Note: the PDK is modified. The flow below ran on IHP SG13G2 with a modified .lib file, in which the cells' delays, pin capacitances and power were randomly rescaled. The results are therefore not those of the original IHP SG13G2. The other PDK files (.lef, .gds, wire RC) are unchanged.

**src/rtl/calc_entry_ctrl.sv**
```systemverilog
// calc_entry_ctrl
//   Keypad entry controller for the calculator datapath. Decoded key events
//   drive an operand-A / operator / operand-B / result sequence. The two-digit
//   operand registers, their binary values, the one-hot operation code and the
//   display phase code are all registered and feed the digit mux directly.
//
// Ports
//   clk          system clock
//   reset        asynchronous, active-high reset
//   key_valid    one-cycle strobe qualifying key_code
//   key_code     0-9 digit, 10 add, 11 sub, 12 mul, 13 clear, 14 backspace, 15 equals
//   tens_mem_1   operand A tens digit (BLANK_CODE when empty)
//   ones_mem_1   operand A ones digit (BLANK_CODE when empty)
//   tens_mem_2   operand B tens digit (BLANK_CODE when empty)
//   ones_mem_2   operand B ones digit (BLANK_CODE when empty)
//   num_state    display phase: 000 ENTER_A, 010 ENTER_B, 011 RESULT
//   arithmetic   one-hot operation: bit0 add, bit1 sub, bit2 mul
//   operand_a    binary value of operand A (blank digits count as 0)
//   operand_b    binary value of operand B (blank digits count as 0)
//   result_valid one-cycle pulse on entry to (or re-entry of) RESULT
//   key_err      one-cycle pulse when a strobed key is ignored
module calc_entry_ctrl #(
    parameter int DIGIT_W    = 5,
    parameter int BLANK_CODE = 11
) (
    input  logic               clk,
    input  logic               reset,
    input  logic               key_valid,
    input  logic [3:0]         key_code,
    output logic [DIGIT_W-1:0] tens_mem_1,
    output logic [DIGIT_W-1:0] ones_mem_1,
    output logic [DIGIT_W-1:0] tens_mem_2,
    output logic [DIGIT_W-1:0] ones_mem_2,
    output logic [2:0]         num_state,
    output logic [4:0]         arithmetic,
    output logic [6:0]         operand_a,
    output logic [6:0]         operand_b,
    output logic               result_valid,
    output logic               key_err
);

    localparam logic [DIGIT_W-1:0] BLANK = DIGIT_W'(BLANK_CODE);

    typedef enum logic [2:0] {
        ENTER_A = 3'b000,
        ENTER_B = 3'b010,
        RESULT  = 3'b011
    } state_t;

    state_t             state_q, state_d;
    logic [DIGIT_W-1:0] a_tens_q, a_tens_d, a_ones_q, a_ones_d;
    logic [DIGIT_W-1:0] b_tens_q, b_tens_d, b_ones_q, b_ones_d;
    logic [4:0]         arith_q, arith_d;
    logic [6:0]         opa_q, opa_d, opb_q, opb_d;
    logic               rv_q, rv_d, err_q, err_d;

    logic [DIGIT_W-1:0] dig;
    logic               is_digit, is_op;
    logic [4:0]         op_onehot;
    logic [1:0]         a_cnt, b_cnt;

    // Digit count is implied by which registers are blank: ones fills first.
    function automatic logic [1:0] digit_count(input logic [DIGIT_W-1:0] tens,
                                               input logic [DIGIT_W-1:0] ones);
        if (ones == BLANK)      return 2'd0;
        else if (tens == BLANK) return 2'd1;
        else                    return 2'd2;
    endfunction

    function automatic logic [6:0] digit_value(input logic [DIGIT_W-1:0] tens,
                                               input logic [DIGIT_W-1:0] ones);
        logic [6:0] t, o;
        t = (tens == BLANK) ? '0 : 7'(tens);
        o = (ones == BLANK) ? '0 : 7'(ones);
        return t * 7'd10 + o;
    endfunction

    assign dig      = DIGIT_W'(key_code);
    assign is_digit = (key_code <= 4'd9);
    assign is_op    = (key_code >= 4'd10) && (key_code <= 4'd12);
    assign a_cnt    = digit_count(a_tens_q, a_ones_q);
    assign b_cnt    = digit_count(b_tens_q, b_ones_q);

    always_comb begin
        op_onehot = '0;
        case (key_code)
            4'd10:   op_onehot = 5'b00001;
            4'd11:   op_onehot = 5'b00010;
            4'd12:   op_onehot = 5'b00100;
            default: op_onehot = '0;
        endcase
    end

    always_comb begin
        state_d  = state_q;
        a_tens_d = a_tens_q;
        a_ones_d = a_ones_q;
        b_tens_d = b_tens_q;
        b_ones_d = b_ones_q;
        arith_d  = arith_q;
        rv_d     = 1'b0;
        err_d    = 1'b0;

        if (key_valid) begin
            if (key_code == 4'd13) begin
                state_d  = ENTER_A;
                a_tens_d = BLANK;
                a_ones_d = BLANK;
                b_tens_d = BLANK;
                b_ones_d = BLANK;
                arith_d  = '0;
            end else begin
                case (state_q)
                    ENTER_A: begin
                        if (is_digit) begin
                            if (a_cnt == 2'd0) begin
                                a_ones_d = dig;
                            end else if (a_cnt == 2'd1) begin
                                a_tens_d = a_ones_q;
                                a_ones_d = dig;
                            end else begin
                                err_d = 1'b1;
                            end
                        end else if (is_op) begin
                            if (a_cnt != 2'd0) begin
                                arith_d  = op_onehot;
                                state_d  = ENTER_B;
                                b_tens_d = BLANK;
                                b_ones_d = BLANK;
                            end else begin
                                err_d = 1'b1;
                            end
                        end else if (key_code == 4'd14) begin
                            if (a_cnt == 2'd2) begin
                                a_ones_d = a_tens_q;
                                a_tens_d = BLANK;
                            end else if (a_cnt == 2'd1) begin
                                a_ones_d = BLANK;
                            end else begin
                                err_d = 1'b1;
                            end
                        end else begin
                            err_d = 1'b1;
                        end
                    end
                    ENTER_B: begin
                        if (is_digit) begin
                            if (b_cnt == 2'd0) begin
                                b_ones_d = dig;
                            end else if (b_cnt == 2'd1) begin
                                b_tens_d = b_ones_q;
                                b_ones_d = dig;
                            end else begin
                                err_d = 1'b1;
                            end
                        end else if (is_op) begin
                            arith_d = op_onehot;
                        end else if (key_code == 4'd14) begin
                            if (b_cnt == 2'd2) begin
                                b_ones_d = b_tens_q;
                                b_tens_d = BLANK;
                            end else if (b_cnt == 2'd1) begin
                                b_ones_d = BLANK;
                            end else begin
                                // Backing out of an empty B returns to A editing.
                                state_d = ENTER_A;
                                arith_d = '0;
                            end
                        end else begin
                            if (b_cnt != 2'd0) begin
                                state_d = RESULT;
                                rv_d    = 1'b1;
                            end else begin
                                err_d = 1'b1;
                            end
                        end
                    end
                    RESULT: begin
                        if (is_digit) begin
                            state_d  = ENTER_A;
                            a_tens_d = BLANK;
                            a_ones_d = dig;
                            b_tens_d = BLANK;
                            b_ones_d = BLANK;
                            arith_d  = '0;
                        end else if (key_code == 4'd15) begin
                            rv_d = 1'b1;
                        end else begin
                            err_d = 1'b1;
                        end
                    end
                    default: state_d = ENTER_A;
                endcase
            end
        end

        // Values are taken from the next digit contents so they update on the
        // same edge as the digit registers.
        opa_d = digit_value(a_tens_d, a_ones_d);
        opb_d = digit_value(b_tens_d, b_ones_d);
    end

    always_ff @(posedge clk or posedge reset) begin
        if (reset) begin
            state_q  <= ENTER_A;
            a_tens_q <= BLANK;
            a_ones_q <= BLANK;
            b_tens_q <= BLANK;
            b_ones_q <= BLANK;
            arith_q  <= '0;
            opa_q    <= '0;
            opb_q    <= '0;
            rv_q     <= 1'b0;
            err_q    <= 1'b0;
        end else begin
            state_q  <= state_d;
            a_tens_q <= a_tens_d;
            a_ones_q <= a_ones_d;
            b_tens_q <= b_tens_d;
            b_ones_q <= b_ones_d;
            arith_q  <= arith_d;
            opa_q    <= opa_d;
            opb_q    <= opb_d;
            rv_q     <= rv_d;
            err_q    <= err_d;
        end
    end

    assign tens_mem_1   = a_tens_q;
    assign ones_mem_1   = a_ones_q;
    assign tens_mem_2   = b_tens_q;
    assign ones_mem_2   = b_ones_q;
    assign num_state    = state_q;
    assign arithmetic   = arith_q;
    assign operand_a    = opa_q;
    assign operand_b    = opb_q;
    assign result_valid = rv_q;
    assign key_err      = err_q;

endmodule

```
**config.mk**
```make
export PLATFORM = ihp-sg13g2
export DESIGN_NAME = calc_entry_ctrl
export DESIGN_NICKNAME = d
export VERILOG_FILES = /design/src/rtl/calc_entry_ctrl.sv
export SDC_FILE = /design/constraint.sdc
export NUM_CORES = 1
export LEC_CHECK = 0
export ABC_CLOCK_PERIOD_IN_PS = 3200
export BUFFER_PORTS_ARGS = -buffer_cell sg13g2_buf_1
export CORE_ASPECT_RATIO = 1.4
export CORE_MARGIN = 30
export CORE_UTILIZATION = 54
export CTS_CLUSTER_DIAMETER = 50
export DETAILED_ROUTE_END_ITERATION = 12
export LIB_FILES = /design/modified/sg13g2_stdcell_typ_1p20V_25C.lib
export PLACE_DENSITY = 0.79
export SLEW_MARGIN = 20
export SYNTH_ARGS = -nofsm -noshare
export SYNTH_HDL_FRONTEND = slang
export SYNTH_SLANG_ARGS = --single-unit
```
**constraint.sdc**
```tcl
create_clock -name clk -period 3.2 [get_ports clk]
set_input_delay 0.64 -clock clk [delete_from_list [all_inputs] [get_ports clk]]
set_output_delay 0.64 -clock clk [all_outputs]
set_load 0.05 [all_outputs]
```
**ihp-sg13g2_excerpts/config.mk**
```make
# Some lines of ihp-sg13g2/config.mk
# The design's config.mk overrides what is set with ?=.
export DONT_USE_CELLS += \
sg13g2_lgcp_1 \
sg13g2_sighold \
sg13g2_slgcp_1 \
sg13g2_dfrbp_2
export IO_PLACER_V ?= Metal2
export IO_PLACER_H ?= Metal3
export CORE_MARGIN ?= 17.5
export PLACE_DENSITY ?= 0.65
export MIN_ROUTING_LAYER    ?= Metal2
export MAX_ROUTING_LAYER    ?= Metal5
```
**ihp-sg13g2_excerpts/tech.lef**
```lef
# Some lines of ihp-sg13g2/lef/sg13g2_tech.lef
LAYER Metal1
  TYPE ROUTING ;
  DIRECTION HORIZONTAL ;
  PITCH 0.42 ;
  WIDTH 0.16 ;
END Metal1
LAYER Metal2
  TYPE ROUTING ;
  DIRECTION VERTICAL ;
  PITCH 0.48 ;
  WIDTH 0.20 ;
END Metal2
LAYER Metal3
  TYPE ROUTING ;
  DIRECTION HORIZONTAL ;
  PITCH 0.42 ;
  WIDTH 0.20 ;
END Metal3
LAYER Metal4
  TYPE ROUTING ;
  DIRECTION VERTICAL ;
  PITCH 0.48 ;
  WIDTH 0.20 ;
END Metal4
LAYER Metal5
  TYPE ROUTING ;
  DIRECTION HORIZONTAL ;
  PITCH 0.42 ;
  WIDTH 0.20 ;
END Metal5
# Some lines of ihp-sg13g2/lef/sg13g2_stdcell.lef
SITE CoreSite
  CLASS CORE ;
  SIZE 0.48 BY 3.78 ;
END CoreSite
```
**ihp-sg13g2_excerpts/setRC.tcl**
```tcl
# Some lines of ihp-sg13g2/setRC.tcl
# Resistance in kohm and capacitance in pF, per um of wire. Final timing uses extracted values instead.
set_layer_rc -layer Metal2 -resistance 2.53519E-03 -capacitance 1.69121E-04
set_layer_rc -layer Metal3 -resistance 1.54329E-03 -capacitance 1.82832E-04
set_layer_rc -layer Metal4 -resistance 6.31424E-04 -capacitance 1.66454E-04
set_layer_rc -layer Metal5 -resistance 6.84051E-04 -capacitance 8.57431E-05
set_wire_rc -signal -resistance 2.07259E-03 -capacitance 1.73072E-04
set_wire_rc -clock -resistance 2.48603E-03 -capacitance 1.44812E-04
```
**ihp-sg13g2_excerpts/modified/cells.lib**
```liberty
/* Modified .lib (not the original IHP SG13G2 values) */
/* An excerpt, not the whole library; the values are the modified ones that the flow read. Cells:
   for some kinds of gate, the type with the most total area after synthesis (run 1). It also covers
   part of the worst setup path after synthesis (run 1). Some of that path's arcs have their delay
   table, with only the index points near the path's slews and loads. Of an arc's conditions, only
   those that set its delay on the path are kept. The other tables are samples, cut to their first
   index points. Everything else is left out. */
/* /design/modified/sg13g2_stdcell_typ_1p20V_25C.lib (modified) */
library (sg13g2_stdcell_typ_1p20V_25C) {
  delay_model : table_lookup;
  capacitive_load_unit (1,pf);
  leakage_power_unit : "1pW";
  time_unit : "1ns";
  voltage_unit : "1V";
  nom_voltage : 1.2;
  power_lut_template (POWER_7x7ds1) {
    variable_1 : input_transition_time;
    variable_2 : total_output_net_capacitance;
  }
  lu_table_template (TIMING_DELAY_7x7ds1) {
    variable_1 : input_net_transition;
    variable_2 : total_output_net_capacitance;
  }
  power_lut_template (passive_POWER_7x1ds1) {
    variable_1 : input_transition_time;
  }
  cell (sg13g2_a21oi_1) {
    area : 9.072;
    cell_leakage_power : 202.624;
    pin (Y) {
      direction : "output";
      function : "!((A1*A2)+B1)";
      internal_power () {
        related_pin : "B1";
        rise_power (POWER_7x7ds1) {
          index_1 ("0.0186, 0.0966, 0.174");
          index_2 ("0.001, 0.0234, 0.039");
          values ( \
            "0.00167563, 0.00200996, 0.00197912", \
            "0.00163122, 0.00182401, 0.00185989", \
            "0.00174628, 0.00176681, 0.00181127" \
          );
        }
      }
    }
    pin (A1) {
      direction : "input";
      capacitance : 0.00304406;
    }
    pin (A2) {
      direction : "input";
      capacitance : 0.00307998;
    }
    pin (B1) {
      direction : "input";
      capacitance : 0.00290707;
    }
  }
  cell (sg13g2_a221oi_1) {
    area : 14.5152;
    pin (Y) {
      direction : "output";
      function : "!((A1*A2)+(B1*B2)+C1)";
      timing () {
        related_pin : "A1";
        timing_sense : negative_unate;
        timing_type : combinational;
        when : "(A2 * B1 * !B2 * !C1)";
        cell_rise (TIMING_DELAY_7x7ds1) {
          index_1 ("0.0186, 0.0966, 0.174");
          index_2 ("0.001, 0.0234");
          values ( \
            "0.124944, 0.3596", \
            "0.15811, 0.395226", \
            "0.181129, 0.422081" \
          );
        }
      }
    }
    pin (A1) {
      direction : "input";
      capacitance : 0.00299622;
    }
    pin (A2) {
      direction : "input";
      capacitance : 0.00303249;
    }
    pin (B1) {
      direction : "input";
      capacitance : 0.00295378;
    }
    pin (B2) {
      direction : "input";
      capacitance : 0.0030508;
    }
    pin (C1) {
      direction : "input";
      capacitance : 0.00288446;
    }
  }
  cell (sg13g2_and2_1) {
    area : 9.072;
    cell_leakage_power : 170.636;
    pin (X) {
      direction : "output";
      function : "(A*B)";
      timing () {
        related_pin : "A";
        timing_sense : positive_unate;
        timing_type : combinational;
        cell_rise (TIMING_DELAY_7x7ds1) {
          index_1 ("0.0186, 0.0966, 0.174");
          index_2 ("0.001, 0.0234, 0.039");
          values ( \
            "0.0769051, 0.156695, 0.207391", \
            "0.114245, 0.195164, 0.245772", \
            "0.138749, 0.220626, 0.271496" \
          );
        }
      }
    }
    pin (A) {
      direction : "input";
      capacitance : 0.00246628;
    }
    pin (B) {
      direction : "input";
      capacitance : 0.00246004;
    }
  }
  cell (sg13g2_buf_16) {
    area : 45.36;
    pin (X) {
      direction : "output";
      function : "A";
      timing () {
        related_pin : "A";
        timing_sense : positive_unate;
        timing_type : combinational;
        cell_fall (TIMING_DELAY_7x7ds1) {
          index_1 ("0.0186, 0.0966, 0.174");
          index_2 ("0.001, 0.3744");
          values ( \
            "0.0795349, 0.163246", \
            "0.126198, 0.211539", \
            "0.15718, 0.245094" \
          );
        }
      }
    }
    pin (A) {
      direction : "input";
      capacitance : 0.0167089;
    }
  }
  cell (sg13g2_buf_2) {
    area : 9.072;
    cell_leakage_power : 323.15;
    pin (X) {
      direction : "output";
      function : "A";
      timing () {
        related_pin : "A";
        timing_sense : positive_unate;
        timing_type : combinational;
        cell_rise (TIMING_DELAY_7x7ds1) {
          index_1 ("0.0186, 0.0966");
          index_2 ("0.001, 0.0468");
          values ( \
            "0.0706461, 0.159015", \
            "0.117821, 0.207551" \
          );
        }
      }
    }
    pin (A) {
      direction : "input";
      capacitance : 0.00256687;
    }
  }
  cell (sg13g2_dfrbpq_1) {
    area : 48.9888;
    cell_leakage_power : 684.091;
    pin (Q) {
      direction : "output";
      function : "IQ";
      timing () {
        related_pin : "CLK";
        timing_sense : non_unate;
        timing_type : rising_edge;
        cell_rise (TIMING_DELAY_7x7ds1) {
          index_1 ("0.0186, 0.0966");
          index_2 ("0.001, 0.0234");
          values ( \
            "0.175069, 0.248143", \
            "0.217149, 0.290866" \
          );
        }
      }
    }
    pin (CLK) {
      direction : "input";
      capacitance : 0.00216035;
      internal_power () {
        rise_power (passive_POWER_7x1ds1) {
          index_1 ("0.0186, 0.0966, 0.174");
          values ( \
            "0.00695948, 0.00671611, 0.00673275" \
          );
        }
      }
    }
    pin (D) {
      direction : "input";
      capacitance : 0.0011073;
    }
    pin (RESET_B) {
      direction : "input";
      capacitance : 0.00396759;
    }
    ff (IQ,IQN) {
      clear : "RESET_B'";
      clocked_on : "CLK";
      next_state : "D";
    }
  }
  cell (sg13g2_inv_1) {
    area : 5.4432;
    cell_leakage_power : 110.886;
    pin (Y) {
      direction : "output";
      function : "!(A)";
      timing () {
        related_pin : "A";
        timing_sense : negative_unate;
        timing_type : combinational;
        cell_rise (TIMING_DELAY_7x7ds1) {
          index_1 ("0.0186, 0.0966");
          index_2 ("0.001, 0.0234");
          values ( \
            "0.0201534, 0.083199", \
            "0.0390367, 0.124831" \
          );
        }
      }
    }
    pin (A) {
      direction : "input";
      capacitance : 0.00232263;
    }
  }
  cell (sg13g2_mux2_1) {
    area : 18.144;
    cell_leakage_power : 307.924;
    pin (X) {
      direction : "output";
      function : "(!S*A0)+(S*A1)";
      timing () {
        related_pin : "A1";
        timing_sense : positive_unate;
        timing_type : combinational;
        cell_fall (TIMING_DELAY_7x7ds1) {
          index_1 ("0.0186, 0.0966, 0.174");
          index_2 ("0.001, 0.0234");
          values ( \
            "0.15131, 0.267958", \
            "0.200733, 0.318922", \
            "0.23821, 0.359714" \
          );
        }
      }
    }
    pin (A0) {
      direction : "input";
      capacitance : 0.00258591;
    }
    pin (A1) {
      direction : "input";
      capacitance : 0.00268269;
    }
    pin (S) {
      direction : "input";
      capacitance : 0.00469679;
    }
  }
  cell (sg13g2_nand2_1) {
    area : 7.2576;
    cell_leakage_power : 111.306;
    pin (Y) {
      direction : "output";
      function : "!(A*B)";
    }
    pin (A) {
      direction : "input";
      capacitance : 0.00259734;
    }
    pin (B) {
      direction : "input";
      capacitance : 0.00268031;
    }
  }
  cell (sg13g2_nand4_1) {
    area : 10.8864;
    pin (Y) {
      direction : "output";
      function : "!(A*B*C*D)";
      timing () {
        related_pin : "C";
        timing_sense : negative_unate;
        timing_type : combinational;
        cell_fall (TIMING_DELAY_7x7ds1) {
          index_1 ("0.0186, 0.0966, 0.174");
          index_2 ("0.001, 0.0234, 0.039");
          values ( \
            "0.101363, 0.329106, 0.485915", \
            "0.134195, 0.367491, 0.524833", \
            "0.157137, 0.400858, 0.559089" \
          );
        }
      }
    }
    pin (A) {
      direction : "input";
      capacitance : 0.00258393;
    }
    pin (B) {
      direction : "input";
      capacitance : 0.00270931;
    }
    pin (C) {
      direction : "input";
      capacitance : 0.00272616;
    }
    pin (D) {
      direction : "input";
      capacitance : 0.00269941;
    }
  }
  cell (sg13g2_nor2_1) {
    area : 7.2576;
    cell_leakage_power : 91.2159;
    pin (Y) {
      direction : "output";
      function : "!(A+B)";
      timing () {
        related_pin : "A";
        timing_sense : negative_unate;
        timing_type : combinational;
        cell_rise (TIMING_DELAY_7x7ds1) {
          index_1 ("0.0186, 0.0966, 0.174");
          index_2 ("0.001, 0.0234, 0.039");
          values ( \
            "0.0377531, 0.155625, 0.236426", \
            "0.0590495, 0.183636, 0.264709", \
            "0.0706212, 0.208076, 0.290183" \
          );
        }
      }
    }
    pin (A) {
      direction : "input";
      capacitance : 0.00310149;
    }
    pin (B) {
      direction : "input";
      capacitance : 0.00297744;
    }
  }
  cell (sg13g2_o21ai_1) {
    area : 9.072;
    cell_leakage_power : 173.497;
    pin (Y) {
      direction : "output";
      function : "!((A1+A2)*B1)";
      timing () {
        related_pin : "A2";
        timing_sense : negative_unate;
        timing_type : combinational;
        cell_fall (TIMING_DELAY_7x7ds1) {
          index_1 ("0.0966, 0.174");
          index_2 ("0.001, 0.0234");
          values ( \
            "0.0850892, 0.229488", \
            "0.102369, 0.268807" \
          );
        }
      }
      internal_power () {
        related_pin : "B1";
        rise_power (POWER_7x7ds1) {
          index_1 ("0.0186, 0.0966, 0.174");
          index_2 ("0.001, 0.0234");
          values ( \
            "0.00148448, 0.00193465", \
            "0.00135005, 0.00172776", \
            "0.00148002, 0.00160096" \
          );
        }
      }
    }
    pin (A1) {
      direction : "input";
      capacitance : 0.003911;
    }
    pin (A2) {
      direction : "input";
      capacitance : 0.0038751;
    }
    pin (B1) {
      direction : "input";
      capacitance : 0.00372317;
    }
  }
  cell (sg13g2_or2_1) {
    area : 9.072;
    cell_leakage_power : 143.619;
    pin (X) {
      direction : "output";
      function : "(A+B)";
    }
    pin (A) {
      direction : "input";
      capacitance : 0.00219719;
    }
    pin (B) {
      direction : "input";
      capacitance : 0.00204444;
    }
  }
  cell (sg13g2_or3_1) {
    area : 12.7008;
    pin (X) {
      direction : "output";
      function : "(A+B+C)";
      timing () {
        related_pin : "C";
        timing_sense : positive_unate;
        timing_type : combinational;
        cell_fall (TIMING_DELAY_7x7ds1) {
          index_1 ("0.0186, 0.0966");
          index_2 ("0.001, 0.0234");
          values ( \
            "0.105882, 0.176118", \
            "0.132827, 0.203675" \
          );
        }
      }
    }
    pin (A) {
      direction : "input";
      capacitance : 0.00230886;
    }
    pin (B) {
      direction : "input";
      capacitance : 0.00224959;
    }
    pin (C) {
      direction : "input";
      capacitance : 0.00213874;
    }
  }
  cell (sg13g2_tielo) {
    area : 7.2576;
    cell_leakage_power : 113.382;
    pin (L_LO) {
      direction : "output";
      function : "0";
    }
  }
  cell (sg13g2_xnor2_1) {
    area : 14.5152;
    cell_leakage_power : 294.098;
    pin (Y) {
      direction : "output";
      function : "!(A^B)";
      timing () {
        related_pin : "A";
        timing_sense : non_unate;
        timing_type : combinational;
        cell_rise (TIMING_DELAY_7x7ds1) {
          index_1 ("0.0186, 0.0966, 0.174");
          index_2 ("0.001, 0.0234");
          values ( \
            "0.0826821, 0.283351", \
            "0.124545, 0.332246", \
            "0.150552, 0.374478" \
          );
        }
      }
    }
    pin (A) {
      direction : "input";
      capacitance : 0.00427256;
    }
    pin (B) {
      direction : "input";
      capacitance : 0.00386712;
    }
  }
}
```
(results with the modified .lib)
# The excerpt's cells in the synthesized netlist (run 1)

Cells by type:

| cell             | count | area of all instances (µm²) |
|---|---|---|
| dfrbpq_1         | 41    | 2008.5 |
| o21ai_1          | 48    | 435.5 |
| a21oi_1          | 45    | 408.2 |
| nor2_1           | 38    | 275.8 |
| xnor2_1          | 18    | 261.3 |
| nand2_1          | 35    | 254.0 |
| a221oi_1         | 17    | 246.8 |
| inv_1            | 33    | 179.6 |
| nand4_1          | 16    | 174.2 |
| and2_1           | 17    | 154.2 |
| buf_2            | 14    | 127.0 |
| mux2_1           | 6     | 108.9 |
| buf_16           | 2     | 90.7 |
| or2_1            | 7     | 63.5 |
| or3_1            | 3     | 38.1 |
| tielo            | 1     | 7.3 |
| other types (21) | 146   | 1567.1 |
| total            | 487   | 6400.6 |

# Cell delays on the worst setup path before layout (run 1)

OpenSTA, ideal clock, no wires.

Path kind: in2reg
Input arrival: 0.6400 ns

Arc by arc:

| cell     | timing arc | edge in and out | input transition (ns) | fanout | load capacitance (pF) | arc delay (ns) | arrival at the output (ns) |
|---|---|---|---|---|---|---|---|
| buf_16   | A -> X     | fall -> fall    | 0.0000                | 10     | 0.0313                | 0.0752         | 0.7152 |
| o21ai_1  | A1 -> Y    | fall -> rise    | 0.0268                | 1      | 0.0026                | 0.1103         | 0.8255 |
| buf_2    | A -> X     | rise -> rise    | 0.0863                | 8      | 0.0224                | 0.1535         | 0.9790 |
| nand3_1  | B -> Y     | rise -> fall    | 0.0737                | 2      | 0.0062                | 0.1337         | 1.1126 |
| nand3_1  | C -> Y     | fall -> rise    | 0.1180                | 1      | 0.0028                | 0.0939         | 1.2065 |
| nand4_1  | C -> Y     | rise -> fall    | 0.0827                | 2      | 0.0056                | 0.1759         | 1.3824 |
| a221oi_1 | A1 -> Y    | fall -> rise    | 0.1525                | 5      | 0.0149                | 0.3236         | 1.7060 |
| a21oi_1  | A1 -> Y    | rise -> fall    | 0.3087                | 2      | 0.0065                | 0.1718         | 1.8778 |
| mux2_1   | A1 -> X    | fall -> fall    | 0.1236                | 1      | 0.0030                | 0.2246         | 2.1024 |
| a221oi_1 | A1 -> Y    | fall -> rise    | 0.0618                | 3      | 0.0128                | 0.2682         | 2.3706 |
| a21oi_2  | A1 -> Y    | rise -> fall    | 0.2674                | 5      | 0.0183                | 0.1784         | 2.5489 |
| o21ai_1  | A1 -> Y    | fall -> rise    | 0.1305                | 1      | 0.0041                | 0.1716         | 2.7206 |
| o21ai_1  | A2 -> Y    | rise -> fall    | 0.1175                | 1      | 0.0020                | 0.0968         | 2.8174 |
| or3_1    | C -> X     | fall -> fall    | 0.0559                | 1      | 0.0011                | 0.1191         | 2.9365 |

Data arrival time: 2.9365 ns
Required time: 3.0652 ns
Slack: 0.1287 ns

(results with the modified .lib)
==> flow_metrics.env, run 1 <==
export IMPL_fin_skew_ns=0.009402
export IMPL_end_kind="register"
export IMPL_critical_path_arrival_ns=3.30
export IMPL_grt_pass1_wl_mm=25.97
export IMPL_seq_area_frac_synth_pct=31.38
export IMPL_grt_max_degree=9
export IMPL_drt_total_wl_mm=16.72
export IMPL_synth_avg_cell_area_um2=13.14
export IMPL_vias=4462
export IMPL_maxSlewViolCount=0
export IMPL_netlist_area_leader_share_pct=31.38
export IMPL_r2r_start="ones_mem_2[3]$_DFF_PP1_"
export IMPL_p_int_w=0.001523
export IMPL_worstSetupPathType="in -> reg"
export IMPL_drt_iter0_drc=462
export IMPL_synth_top_area_cell="dfrbpq_1"
export IMPL_relSlewSlack_pct=85.76
export IMPL_synthCells=487
export IMPL_synth_area_leaders="dfrbpq_1 (31%), o21ai_1 (6.8%), a21oi_1 (6.4%)"
export IMPL_io_buffers=47
export IMPL_ant_nets=0
export IMPL_r2r_slack_ns=0.17
export IMPL_netlist_area_um2=6401
export IMPL_clk_pin_slew_ns=0.06
export IMPL_wl_per_cell_um=24.62
export IMPL_syn2layout_area_growth_pct=22.76
export IMPL_leakage_nw=512.8
export IMPL_start_util_pct=54.33
export IMPL_numCtsBuffers=9
export IMPL_grt_antenna_before_repair=0
export IMPL_rsz0062_at_grt="yes"
export IMPL_cpMostUsedCell="o21ai_1"
export IMPL_cts_tree="built"
export IMPL_reg2reg_depth=14
export IMPL_fmax_mhz=319.8
export IMPL_drive_gt1_share_pct=6.922
export IMPL_power_frac_seq_pct=22.5
export IMPL_maxCapViolations=0
export IMPL_crit_family="compound AO/OA/AOI/OAI gates"
export IMPL_synth_seq_cells=41
export IMPL_p_switching_w=0.001759
export IMPL_synth_common_cells="o21ai_1 (48), a21oi_1 (45), dfrbpq_1 (41)"
export IMPL_fp_coreArea_um2=11780
export IMPL_regArea_um2=2009
export IMPL_hold_buffers=0
export IMPL_die_area_um2=28700
export IMPL_hold_viol=0
export IMPL_die_y_um=188.8
export IMPL_synth_most_common_cell="o21ai_1"
export IMPL_period_needed_ns=3.127
export IMPL_nWellTaps=0
export IMPL_drc=0
export IMPL_start_kind="input port"
export IMPL_clock_sinks=41
export IMPL_status="complete, no violations"
export IMPL_place_gp_congestion=0.5409
export IMPL_cp_max_fo=7
export IMPL_vias_per_cell=6.571
export IMPL_cp_cell_sequence="buf_16 -> o21ai_1 -> buf_8 -> buf_1 -> buf_2 -> nand2_1 -> o21ai_1 -> o21ai_1 -> a221oi_1 -> buf_1 -> buf_1 -> a221oi_1 -> a221oi_1 -> a21oi_2 -> buf_2 -> o21ai_1 -> o21ai_1 -> or3_1"
export IMPL_drv_fanout=0
export IMPL_ys_flop_type="dfrbpq_1"
export IMPL_multi_input_area_um2=3736
export IMPL_die_w_um=152.0
export IMPL_insertion_delay_ns=0.30
export IMPL_min_to="arithmetic[2]$_DFFE_PP0P_"
export IMPL_ir_drop_uv=7275
export IMPL_slowest_delay_ns=0.30
export IMPL_fin_crit_sh_pct=97.73
export IMPL_drtPass1Iterations=5
export IMPL_setup_viol=0
export IMPL_min_from="arithmetic[2]$_DFFE_PP0P_"
export IMPL_layout_nets=681
export IMPL_final_cells=679
export IMPL_ioPinCount=51
export IMPL_hold_depth=1
export IMPL_p_per_area_nw_per_um2=417.8
export IMPL_place_hpwl_mm=13.76
export IMPL_p_sw_share_pct=53.60
export IMPL_hold_class="reg -> reg"
export IMPL_final_cell_area_um2=7858
export IMPL_p_clk_share_pct=6.4
export IMPL_fillCellCount=632
export IMPL_clock_path_buffers=2
export IMPL_worst_pin_slew_ns=0.3569
export IMPL_dpl_instance_area_um2=7470
export IMPL_critPathSlowestCell="a221oi_1"
export IMPL_cp_required_ns=3.37
export IMPL_root_buffer="buf_4"
export IMPL_grt_ovfl_total=0
export IMPL_htreeDepth=3
export IMPL_cp_num_buf_inv=7
export IMPL_grt_pass1_vias=3997
export IMPL_r2r_end="operand_b[6]$_DFF_PP0_"
export IMPL_synth_cell_types=37
export IMPL_rows=34
export IMPL_power_frac_comb_pct=71.0
export IMPL_placed_cells=651
export IMPL_yosysWarnings=1
export IMPL_grt_usage_pct=7.807
export IMPL_diodes=0
[registers in the layout, indices dropped and copies added (netlist names)]
register,cells
arithmetic,3
tens_mem_1,5
key_err,1
ones_mem_1,5
ones_mem_2,5
result_valid,1
operand_b,7
tens_mem_2,5
num_state,2
operand_a,7
[through the flow]
step / util (%) / hold WS, ns / worst slack, ns / total power (W) / setup TNS (ns)
floorplan: - / 0.4409 / 0.1287 / 0.002263 / 0
global route: 66.69 / 0.4470 / -0.06716 / 0.003555 / -0.1138
global placement: 63.40 / 0.3952 / -0.1848 / 0.002925 / -0.5331
detailed placement: 63.40 / 0.4015 / -0.4298 / 0.002998 / -1.426
CTS: 65.14 / 0.4200 / 0.09623 / 0.003244 / 0
finish: 66.69 / 0.4135 / 0.07267 / 0.003283 / 0
[logic make-up after synthesis]
group                     synth area share, %
and+or+nand+nor                         28.38
muxes                                   1.701
other                                  0.1134
xor gates and xnor gates                4.536
buffers and inverters                   10.46
DFF                                     31.38
AOI/OAI and AO/OA                       23.43
[repair_timing]
item,in CTS,in global routing
setup buffers,5,7
pin swaps,4,18
resized for setup,0,21
setup endpoints to repair,2,6
[routing by layer]
metal   global-route usage, %  routed length, um  up-vias
Metal1                      -                  -     2138
Metal2                  22.42               8538     1974
Metal3                  9.587               5952      344
Metal4                 0.9098               2197        6
Metal5                      0                 28        -
[power groups by stage]
stage / logic, W / clock network, W / registers (W)
floorplan: 0.00133 / 0 / 0.000934
global placement: 0.00218 / 0 / 0.000747
detailed placement: 0.00225 / 0 / 0.000751
CTS: 0.00228 / 0.000218 / 0.000744
global route: 0.00256 / 0.000238 / 0.000757
finish: 0.00233 / 0.000211 / 0.000740
[worst max-delay path by stage]
stage / from / to / cells past startpoint
after floorplan: key_code[2] / operand_a[6]$_DFF_PP0_ / 14
after global placement: key_code[3] / operand_b[6]$_DFF_PP0_ / 13
after detailed placement: key_code[3] / operand_b[6]$_DFF_PP0_ / 13
after CTS: key_code[2] / operand_b[6]$_DFF_PP0_ / 16
after global routing: key_code[2] / operand_a[6]$_DFF_PP0_ / 18
final: key_code[1] / operand_a[6]$_DFF_PP0_ / 18
[cells in the final DEF (no fill, tap or decap), types with 4 or more instances in the layout]
cell type	n
a21o_1	14
a21oi_1	45
a221oi_1	17
a22oi_1	15
and2_1	16
buf_1	197
buf_2	11
buf_4	10
buf_8	4
dfrbpq_1	41
inv_1	40
mux2_1	6
nand2_1	34
nand2_2	4
nand2b_1	6
nand3_1	23
nand3b_1	4
nand4_1	16
nor2_1	38
nor3_1	23
nor4_1	8
o21ai_1	48
or2_1	7
xnor2_1	18
[area by class of cell]
type                            instances  share of cell area (%)
Clock buffer                            9                   1.662
Clock inverter                          7                  0.4849
Inverter                               35                   2.471
Multi-Input combinational cell        369                   47.54
Sequential cell                        41                   25.56
Tie cell                                3                  0.2771
Timing Repair Buffer                  215                   22.00
Power figures use the tool's default switching activity.
==> run 2: changes to the inputs <==
- ABC_AREA: default -> 1
(results with the modified .lib)
==> flow_metrics.env, run 2 <==
export IMPL_hold_viol=0
export IMPL_io_buffers=47
export IMPL_setup_slack_ns=0.6440
export IMPL_grt_max_degree=9
export IMPL_drtPass1Iterations=4
export IMPL_final_cell_mix="nor2_1 (175), inv_1 (79), buf_1 (59)"
export IMPL_synth_most_common_cell="nor2_1"
export IMPL_drc=0
export IMPL_synth_avg_cell_area_um2=11.55
export IMPL_period_needed_ns=2.556
export IMPL_r2r_end="operand_b[6]$_DFF_PP0_"
export IMPL_die_y_um=186.8
export IMPL_drive_gt1_share_pct=13.52
export IMPL_vias_per_cell=5.661
export IMPL_die_area_um2=28130
export IMPL_cts_setup_buffers=0
export IMPL_grt_pass1_vias=3245
export IMPL_start_kind="input port"
export IMPL_syn2layout_area_growth_pct=6.376
export IMPL_layout_commonest_cell="nor2_1"
export IMPL_nWellTaps=0
export IMPL_wl_per_cell_um=20.89
export IMPL_drv_fanout=0
export IMPL_r2r_start="ones_mem_2[4]$_DFF_PP0_"
export IMPL_vias=3391
export IMPL_netlist_area_leader_share_pct=32.38
export IMPL_end_kind="register"
export IMPL_grt_usage_pct=6.308
export IMPL_maxSlewViolCount=0
export IMPL_p_per_area_nw_per_um2=428.1
export IMPL_synth_seq_cells=41
export IMPL_grt_ovfl_total=0
export IMPL_place_hpwl_mm=10.39
export IMPL_relSlewSlack_pct=87.50
export IMPL_yosysWarnings=1
export IMPL_gr_usage_metal2_pct=17.85
export IMPL_synth_cell_types=31
export IMPL_drt_total_wl_mm=12.51
export IMPL_root_buffer="buf_4"
export IMPL_grt_antenna_before_repair=0
export IMPL_synth_area_leaders="dfrbpq_1 (32%), nor2_1 (20%), inv_1 (6.3%)"
export IMPL_regArea_um2=2009
export IMPL_cts_tree="built"
export IMPL_wl_metal2_mm=7.002
export IMPL_fin_tns_setup_ns=0
export IMPL_grt_pass1_wl_mm=19.95
export IMPL_multi_input_area_um2=3462
export IMPL_clk_pin_slew_ns=0.06
export IMPL_busiest_layer="Metal2"
export IMPL_startpoint="key_code[3]"
export IMPL_use_metal3_pct=8.288
export IMPL_setup_worst_path_end="operand_a[6]$_DFF_PP0_"
export IMPL_final_cell_area_um2=6599
export IMPL_layout_nets=601
export IMPL_fmax_mhz=391.2
export IMPL_leakage_nw=563.6
export IMPL_diodes=0
export IMPL_ant_nets=0
export IMPL_reg2reg_depth=16
export IMPL_dpl_instance_area_um2=6430
export IMPL_wl_metal4_um=789
export IMPL_cp_required_ns=3.37
export IMPL_die_w_um=150.6
export IMPL_fillCellCount=658
export IMPL_place_gp_congestion=0.4955
export IMPL_rows=33
export IMPL_fp_coreArea_um2=11260
export IMPL_worst_pin_slew_ns=0.3134
export IMPL_wl_metal3_mm=4.720
export IMPL_netlist_area_um2=6203
export IMPL_worstSetupPathType="in -> reg"
export IMPL_seq_area_frac_synth_pct=32.38
export IMPL_critical_path_arrival_ns=2.73
export IMPL_ys_flop_type="dfrbpq_1"
export IMPL_drt_iter0_drc=181
export IMPL_ioPinCount=51
export IMPL_cp_max_fo=6
export IMPL_clock_sinks=41
export IMPL_fin_skew_ns=0.009612
export IMPL_ir_drop_uv=4298
export IMPL_r2r_slack_ns=0.90
export IMPL_status="complete, no violations"
export IMPL_rsz0062_at_grt="no"
export IMPL_worst_hold_slack_ns=0.3326
export IMPL_grtUsagemetal4_pct=0.2484
export IMPL_insertion_delay_ns=0.30
export IMPL_numCtsBuffers=9
export IMPL_start_util_pct=55.11
export IMPL_cts_resized_gates=0
export IMPL_clock_path_buffers=2
export IMPL_setup_viol=0
export IMPL_synth_top_area_cell="dfrbpq_1"
export IMPL_fin_crit_sh_pct=79.88
export IMPL_synth_common_cells="nor2_1 (175), inv_1 (72), nor3_1 (42)"
export IMPL_hold_buffers=0
export IMPL_maxCapViolations=0
export IMPL_hold_class="reg -> reg"
export IMPL_pre_cts_ws_ns=0.3640
export IMPL_synthCells=537
export IMPL_htreeDepth=3
==> run 2: per-stage QoR <==
step | util, % | std cells | power [W]
finish | 58.62 | 599 | 0.002825
global placement | 57.12 | 583 | 0.002577
CTS | 58.62 | 599 | 0.002842
global route | 58.62 | 599 | 0.003079
detailed placement | 57.12 | 583 | 0.002618
floorplan | - | 539 | 0.002237
==> run 2: cell type report <==
| cell class | instances | share of cell area [%] |
|---|---|---|
| tie cells | 3 | 0.3299 |
| clock buffers | 9 | 1.980 |
| multi-input cells | 394 | 52.46 |
| inverters | 85 | 7.589 |
| repair buffers | 60 | 6.626 |
| clock inverters | 7 | 0.5774 |
| flip-flops and latches | 41 | 30.44 |
==> run 2: power breakdown <==
part	switching, W	internal, W	total, W
registers	0.0000686	0.000645	0.000714
logic	0.00134	0.000554	0.00190
clock network	0.000112	0.000101	0.000213
total	0.00152	0.00130	0.00283
==> run 2: worst min-delay path by stage <==
stage,endpoint,cells after the start,from,slack (ns)
floorplan,ones_mem_1[3]$_DFF_PP1_,2,ones_mem_1[3]$_DFF_PP1_,0.33
global placement,arithmetic[2]$_DFFE_PP0P_,2,arithmetic[2]$_DFFE_PP0P_,0.31
detailed placement,arithmetic[2]$_DFFE_PP0P_,2,arithmetic[2]$_DFFE_PP0P_,0.32
CTS,arithmetic[2]$_DFFE_PP0P_,2,arithmetic[2]$_DFFE_PP0P_,0.33
global route,arithmetic[2]$_DFFE_PP0P_,2,arithmetic[2]$_DFFE_PP0P_,0.36
finish,arithmetic[2]$_DFFE_PP0P_,2,arithmetic[2]$_DFFE_PP0P_,0.33
==> run 2: critical path, stage by stage <==
cell and delay (ns):
buf_1 0.17, nand2_2 0.16, nor2_2 0.13, buf_1 0.22, nor2_1 0.11, nor2_1 0.06
inv_1 0.03, a21oi_1 0.08, nor2_1 0.05, nor2_1 0.09, nor2_1 0.05, nor2_1 0.14
nor2_1 0.07, a21oi_1 0.11, nand2_1 0.12, nor2_1 0.09, nor2_2 0.05, nor2_2 0.06
nor2b_2 0.04, nor2b_2 0.05, nor2_2 0.04, nor2_1 0.09, nor2b_2 0.04, nor2_1 0.04
==> run 2: cells by family after synthesis <==
kind of cell | after synthesis | share of synthesized area, %
mux | 1 | 0.2925
compound gates | 32 | 4.883
simple gates | 352 | 48.52
xor+xnor | 9 | 2.106
flops | 41 | 32.38
buf+inv | 101 | 11.70
other cells | 1 | 0.1170
==> run 2: layer usage <==
metal	share of wire, %	vias up
Metal1	-	1782
Metal2	56	1482
Metal3	38	127
Metal4	6.3	0
Metal5	0	-
